--- config.mk ---
export PLATFORM = asap7
export DESIGN_NAME = ctrl_sequencer
export DESIGN_NICKNAME = d
export VERILOG_FILES = /design/src/rtl/ctrl_sequencer.sv
export SDC_FILE = /design/constraint.sdc
export NUM_CORES = 1
export LEC_CHECK = 0
export BUFFER_PORTS_ARGS = -buffer_cell BUFx3_ASAP7_75t_R
export CAP_MARGIN = 5
export CORE_ASPECT_RATIO = 0.7
export CORE_MARGIN = 1.2
export CORE_UTILIZATION = 30
export CORNER = TC
export DETAILED_ROUTE_END_ITERATION = 8
export GPL_TIMING_DRIVEN = 0
export PLACE_DENSITY = 0.61
export SYNTH_ARGS = -nofsm -noshare
export SYNTH_HDL_FRONTEND = slang
export SYNTH_SLANG_ARGS = --single-unit
--- constraint.sdc ---
# times in ps, capacitances in fF
create_clock -name clk -period 310 [get_ports clk]
set_input_delay 62 -clock clk [delete_from_list [all_inputs] [get_ports clk]]
set_output_delay 62 -clock clk [all_outputs]
set_load 2 [all_outputs]
--- src/rtl/ctrl_sequencer.sv ---
// rtl/ctrl_sequencer.sv - SAP controller-sequencer: six-T-state ring and per-T-state control word
// Optional macro SINGLE_STEP_EN adds a step input; the ring then advances one T-state per step rising edge.
module ctrl_sequencer #(
  parameter logic [3:0] OP_LDA = 4'b0000,
  parameter logic [3:0] OP_ADD = 4'b0001,
  parameter logic [3:0] OP_SUB = 4'b0010,
  parameter logic [3:0] OP_OUT = 4'b1110,
  parameter logic [3:0] OP_HLT = 4'b1111
) (
  input  logic       clk,
  input  logic       rst_n,
  input  logic       run,
`ifdef SINGLE_STEP_EN
  input  logic       step,
`endif
  input  logic [3:0] ir_op,
  output logic [5:0] tstate,
  output logic       t3,
  output logic       cp,
  output logic       ep,
  output logic       lm,
  output logic       ce,
  output logic       li,
  output logic       ei,
  output logic       la,
  output logic       ea,
  output logic       su,
  output logic       eu,
  output logic       lb,
  output logic       lo,
  output logic       hlt
);

  typedef enum logic [5:0] {
    T1 = 6'b000001,
    T2 = 6'b000010,
    T3 = 6'b000100,
    T4 = 6'b001000,
    T5 = 6'b010000,
    T6 = 6'b100000
  } ring_t;

  ring_t ring_q, ring_d;
  logic  halted_q, halted_d;
  logic  advance;
  logic  ctl_en;

`ifdef SINGLE_STEP_EN
  logic step_q;

  always_ff @(posedge clk or negedge rst_n) begin
    if (!rst_n) step_q <= 1'b0;
    else        step_q <= step;
  end

  assign advance = run & ~halted_q & step & ~step_q;
`else
  assign advance = run & ~halted_q;
`endif

  // Controls only appear on cycles that actually advance, and never while reset is held.
  assign ctl_en = advance & rst_n;

  always_ff @(posedge clk or negedge rst_n) begin
    if (!rst_n) begin
      ring_q   <= T1;
      halted_q <= 1'b0;
    end else begin
      ring_q   <= ring_d;
      halted_q <= halted_d;
    end
  end

  always_comb begin
    ring_d   = ring_q;
    halted_d = halted_q;
    case (ring_q)
      T1: if (advance) ring_d = T2;
      T2: if (advance) ring_d = T3;
      T3: if (advance) ring_d = T4;
      T4: begin
        if (advance) begin
          if (ir_op == OP_HLT) halted_d = 1'b1;
          else                 ring_d   = T5;
        end
      end
      T5: if (advance) ring_d = T6;
      T6: if (advance) ring_d = T1;
      default: ring_d = T1;
    endcase
  end

  always_comb begin
    cp = 1'b0;
    ep = 1'b0;
    lm = 1'b0;
    ce = 1'b0;
    li = 1'b0;
    ei = 1'b0;
    la = 1'b0;
    ea = 1'b0;
    su = 1'b0;
    eu = 1'b0;
    lb = 1'b0;
    lo = 1'b0;
    if (ctl_en) begin
      case (ring_q)
        T1: begin
          ep = 1'b1;
          lm = 1'b1;
        end
        T2: cp = 1'b1;
        T3: begin
          ce = 1'b1;
          li = 1'b1;
        end
        T4: begin
          case (ir_op)
            OP_LDA, OP_ADD, OP_SUB: begin
              ei = 1'b1;
              lm = 1'b1;
            end
            OP_OUT: begin
              ea = 1'b1;
              lo = 1'b1;
            end
            default: ;
          endcase
        end
        T5: begin
          case (ir_op)
            OP_LDA: begin
              ce = 1'b1;
              la = 1'b1;
            end
            OP_ADD: begin
              ce = 1'b1;
              lb = 1'b1;
            end
            // su leads into T6 so the ALU output has settled before eu.
            OP_SUB: begin
              ce = 1'b1;
              lb = 1'b1;
              su = 1'b1;
            end
            default: ;
          endcase
        end
        T6: begin
          case (ir_op)
            OP_ADD: begin
              eu = 1'b1;
              la = 1'b1;
            end
            OP_SUB: begin
              eu = 1'b1;
              la = 1'b1;
              su = 1'b1;
            end
            default: ;
          endcase
        end
        default: ;
      endcase
    end
  end

  assign tstate = ring_q;
  assign t3     = (ring_q == T3);
  assign hlt    = halted_q;

endmodule

=== Yosys cells after proc, flatten, opt, wreduce, memory -nomap -nowiden ===
Index checks and enable logic that the tools add are counted.

* Flip-flop bits (word level): 7
* Bits of input ports: 7
* Output and inout port bits: 20

* Equality and inequality tests: 17
* Multiplexer cells: 35
* Bitwise operators: 3
* Reduce and logical (&&, ||, !) cells: 6

{| class="wikitable"
|+ Operators with widths
! kind !! count
|-
| 2-to-1 mux 6 bit || 7
|-
| one-hot mux 6 bit (6 select lines) || 1
|-
| 2-to-1 mux 1 bit || 24
|-
| inequality test 2 bit, second input constant || 6
|-
| == test 4 bit, second input constant || 2
|-
| AND reduction 7 bit || 1
|-
| == test 6 x 1 -> 1 bit, second input constant || 1
|-
| == test 6 x 2 -> 1 bit, second input constant || 1
|-
| == test 6 x 3 -> 1 bit, second input constant || 1
|-
| == test 6 x 4 -> 1 bit, second input constant || 1
|-
| == test 6 x 5 -> 1 bit, second input constant || 1
|-
| == test 6 bit, second input constant || 1
|-
| one-hot mux 1 bit (2 select lines) || 3
|-
| == test 4 x 1 -> 1 bit, second input constant || 1
|-
| == test 4 x 2 -> 1 bit, second input constant || 1
|-
| logical NOT 4 bit || 1
|-
| OR reduction 2 bit || 2
|-
| AND reduction 3 bit || 1
|-
| OR reduction 3 bit || 1
|-
| bitwise AND 1 bit || 2
|-
| inequality test 2 x 1 -> 1 bit, second input constant || 1
|-
| inverter 1 bit || 1
|}

=== Longest topological paths before layout ===
* Word-level depth: 5
* Gate-level depth with buffers: 5
* Depth with buffers taken out: 5

=== Worst setup path before layout ===
No wires, ideal clock.

* Path kind: register to output
* Start: register ring_q[4] (netlist: tstate[4])
* End: output lo
* Arrival: 221.3 ps
* Required time: 248.0 ps
* Path slack: 26.7 ps
* Stages on the path, launching flop included: 5
* Buffers on the path: 1
* Cells stage by stage: DFFASRHQNx1 AND4x2 AND5x1 AND4x1 BUFx2

* Longest elaborated chain between the ends: 3

{| class="wikitable"
|+ Ends and longest elaborated chain
! what !! line !! source
|-
| start, declared || 43 || <nowiki>ring_t ring_q, ring_d;</nowiki>
|-
| start signal, assigned || 69 || <nowiki>ring_q <= ring_d;</nowiki>
|-
| == test 6 x 4 -> 1 bit || -- ||
|-
| 2-to-1 mux 1 bit (2 in series) || -- ||
|-
| end, declared || 30 || <nowiki>output logic lo,</nowiki>
|}

No other way between the ends.

=== Final worst setup path ===
* Start: register ring_q[1] (netlist: tstate[1])
* End: output lm

* Longest elaborated chain between the ends: 3

{| class="wikitable"
|+ Ends and longest elaborated chain
! what !! line !! source
|-
| == test 6 x 4 -> 1 bit or == test 6 x 1 -> 1 bit (tied branches) || 107 || <nowiki>case (ring_q)</nowiki>
|-
| one-hot mux 1 bit (2 select lines) (*) || 107 ||
|-
| 2-to-1 mux 1 bit (*) || 106 || <nowiki>if (ctl_en) begin</nowiki>
|-
| end, declared || 21 || <nowiki>output logic lm,</nowiki>
|}

Every way passes the cells marked *; elsewhere a longest branch is shown, timed or not.

==> out/metrics.csv <==
metric,value,unit
routedWlPerCell,1.55,um
worst_setup_path_startpoint,tstate[1],
areaGrowthSynthToFinish,70.9,%
critPathBufInv,1,
globalplace.congestion,0.481,
remaining_drc_errors,0,
number_of_global_route_vias_before_repair,769,
floorplan.initialDensity,32.6,%
post-route-min-period,313,ps
synth-async-reset-ratio,100,%
synth_compound_gate_area_share,20.8,%
grt_pass1_wl,360,um
mappedNetlistArea,8.21,um^2
final_cell_area,14.0,um^2
insertion_delay,37,ps
cts-buffers-inserted,3,
leading_cell_type_in_the_layout_fill_and_taps_excluded,BUFx3,
worst_setup_slack_after_placement,12.1,ps
vias_per_cell,5.95,
route.antenna.remaining_nets,0,
timing_worst_setup_path_type,flip-flop to primary output,
finalSetupTns,-10.9,ps
vdd.ir_drop.worst,3000,uV
tightest_slew,43.8,ps
cp.arrival,251,ps
num_clock_sinks,7,
syn_area_per_cell,0.119,um^2
unrepaired_setup_endpoints_after_global_routing,true,
internal-power,0.117,mW
placedInstanceArea,11.5,um^2
number_of_nets_at_the_end_of_the_flow,125,
postSynthRegisterBits,7,
post_synth_fa_ha_maj_area_fraction,0,%
slowest_stage,DFFASRHQNx1,
p_switching,0.0813,mW
die_area,58.6,um^2
power_density,14100,mW/mm^2
netSwitchingFraction,41.0,%
top_level_ports,27,
layout_worst_path_cycle_share,101,%
pwr-share-comb,68.0,%
achievable-frequency,3200,MHz
buffer_ports.inserted,25,
total_power,0.198,mW
largest_family_of_logic_cells_by_synthesized_area,simple AND/OR/NAND/NOR gates,
slowest_delay,68,ps
track_usage,4.95,%
fraction_of_final_layout_cells_sized_beyond_drive_strength_1,64.1,%
cts_buffer_depth,2,
synth_top_cell_area_share,32.3,%
postLayoutSetupSlackWorst,-2.98,ps
dr.pass1.iters,2,
min-delay-path-class,input port to asynchronous set/reset pin,
core_area,25.2,um^2
timing.clock.skew,2.24,ps
tritoncts,done,
wl,228,um
timing.critical_path.fanout_max,4,
first_iter_violations,28,
critPathLaunchType,flip-flop,
critical_path_required,248,ps
chip_width,8.65,um
antenna_cells,0,
die_h,6.78,um
max-cap-violations,0,
clock_power_share,11.2,%
slew-limit-headroom,86.3,%
critical_path_cell_sequence,"AND4x2, AND3x4, AND3x1, OR2x2, BUFx6f",
setup_violations,4,
hpwlAfterDp,169,um
critical_path.reg2reg.startpoint,tstate[3],
vias_after_detailed_routing,874,
globalRoute.totalOverflow,0,
final_hold_viol_count,0,
path_delay_family,simple AND/OR/NAND/NOR gates,
synth.yosys.warnings,1,
cts.reportedPaths.clkPinSlew,15,ps
grt_start_max_net_pins,9,
violations,setup timing,
synth_xor_area_share,0,%
drv_slew,0,
number_of_h_tree_levels,1,
synthesis.instances,69,
layout.cells.most_common_list,"BUFx3 (39), INVx1 (9), DFFASRHQNx1 (7), TIEHIx1 (7)",
post-route-util,55.8,%
synth_top_area_cell,DFFASRHQNx1,
post_synth_main_area_contributors,"DFFASRHQNx1 (32%), AND3x1 (15%), AND2x2 (5.3%), AO21x1 (5.3%), AO22x2 (5.3%)",
run_status,finished with violations,
power_leakage,15.3,nW
seq_power_share,20.8,%
num_rows,15,
critical_path.endpoint_type,primary output,
ys_dominant_reg_cell,DFFASRHQNx1,
post_synth_and_or_nand_nor_area_fraction,37.5,%
ys_seq_area_share,32.3,%
cts.root.buffer_cell,BUFx2,
synthDistinctLibCells,23,
timing repair:
item,4_1_cts,5_1_grt
pin swaps,7,5
gates resized for setup,10,8
hold buffers,0,0
endpoints found under the setup margin,9,10
setup buffers,9,6
worst paths after layout:
| check | endpoint | slack (ps) | depth (start not counted) |
|---|---|---|---|
| worst max-delay path | lm | -3 | 5 |
| worst min-delay path | tstate[1] | 18 | 1 |
| worst max register to register | tstate[0] | 14 | 7 |
| worst min register to register | hlt | 94 | 3 |
| max in group asynchronous | tstate[0] | 265 | 1 |
| min in group clk | hlt | 63 | 3 |
state kept, by name, summed over array words and instances, names as in the netlist:
signal / flops
hlt: 1
tstate: 6
cell type report:
class | instances | area [um^2]
repair buffers | 40 | 3.56
tie cells | 7 | 0.306
fillers | 136 | 11.1
well taps | 30 | 0.875
inverters | 11 | 0.510
multi-input cells | 47 | 5.76
plain buffers | 1 | 0.0729
clock buffers | 4 | 0.292
flip-flops and latches | 7 | 2.65
layer usage:
layer	wire length, um	up-vias	GRT usage, %	share of wire (%)
M1	-	334	-	-
M2	98	459	11.2	43
M3	95	65	8.31	42
M4	21	16	2.69	9.2
M5	13	0	2.05	5.7
M6	0	0	0	0
M7	0	-	0	0
per-stage QoR:
stage	hold WS, ps	std cells
final	17.6	147
after global routing	15.9	147
after CTS	16.7	141
after global placement	58.1	130
after detailed placement	58.1	130
after floorplan	35.3	75
kinds of logic (layout without fill, tap and decap cells):
logic type / after synthesis / in the layout
simple gates: 32 / 32
compound gates: 15 / 15
buf+inv: 14 / 56
other cells: 1 / 7
flops: 7 / 7
worst register-to-register path, stage delays in order (launching register included):
cell,delay [ps]
DFFASRHQNx1,72
AND4x2,33
AND3x4,27
BUFx3,20
BUFx3,18
OR5x1,51
NAND2x2,25
AO32x2,31
power groups by stage:
| stage | clock network, mW | logic [mW] | registers, mW |
|---|---|---|---|
| 6_report | 0.0222 | 0.135 | 0.0412 |
| 5_1_grt | 0.0235 | 0.141 | 0.0418 |
| 4_1_cts | 0.0225 | 0.117 | 0.0405 |
| 3_5_place_dp | 0 | 0.105 | 0.0432 |
| 3_3_place_gp | 0 | 0.105 | 0.0431 |
| 2_1_floorplan | 0 | 0.0781 | 0.0414 |
Yosys cell counts, drive strengths merged (2+ instances only):
master,number
AND4,4
OA211,2
AND2,5
AND3,14
DFFASRHQN,7
AO21,5
INV,11
NAND2,4
OA21,2
BUF,3
AO22,3
Power figures use the tool's default switching activity.
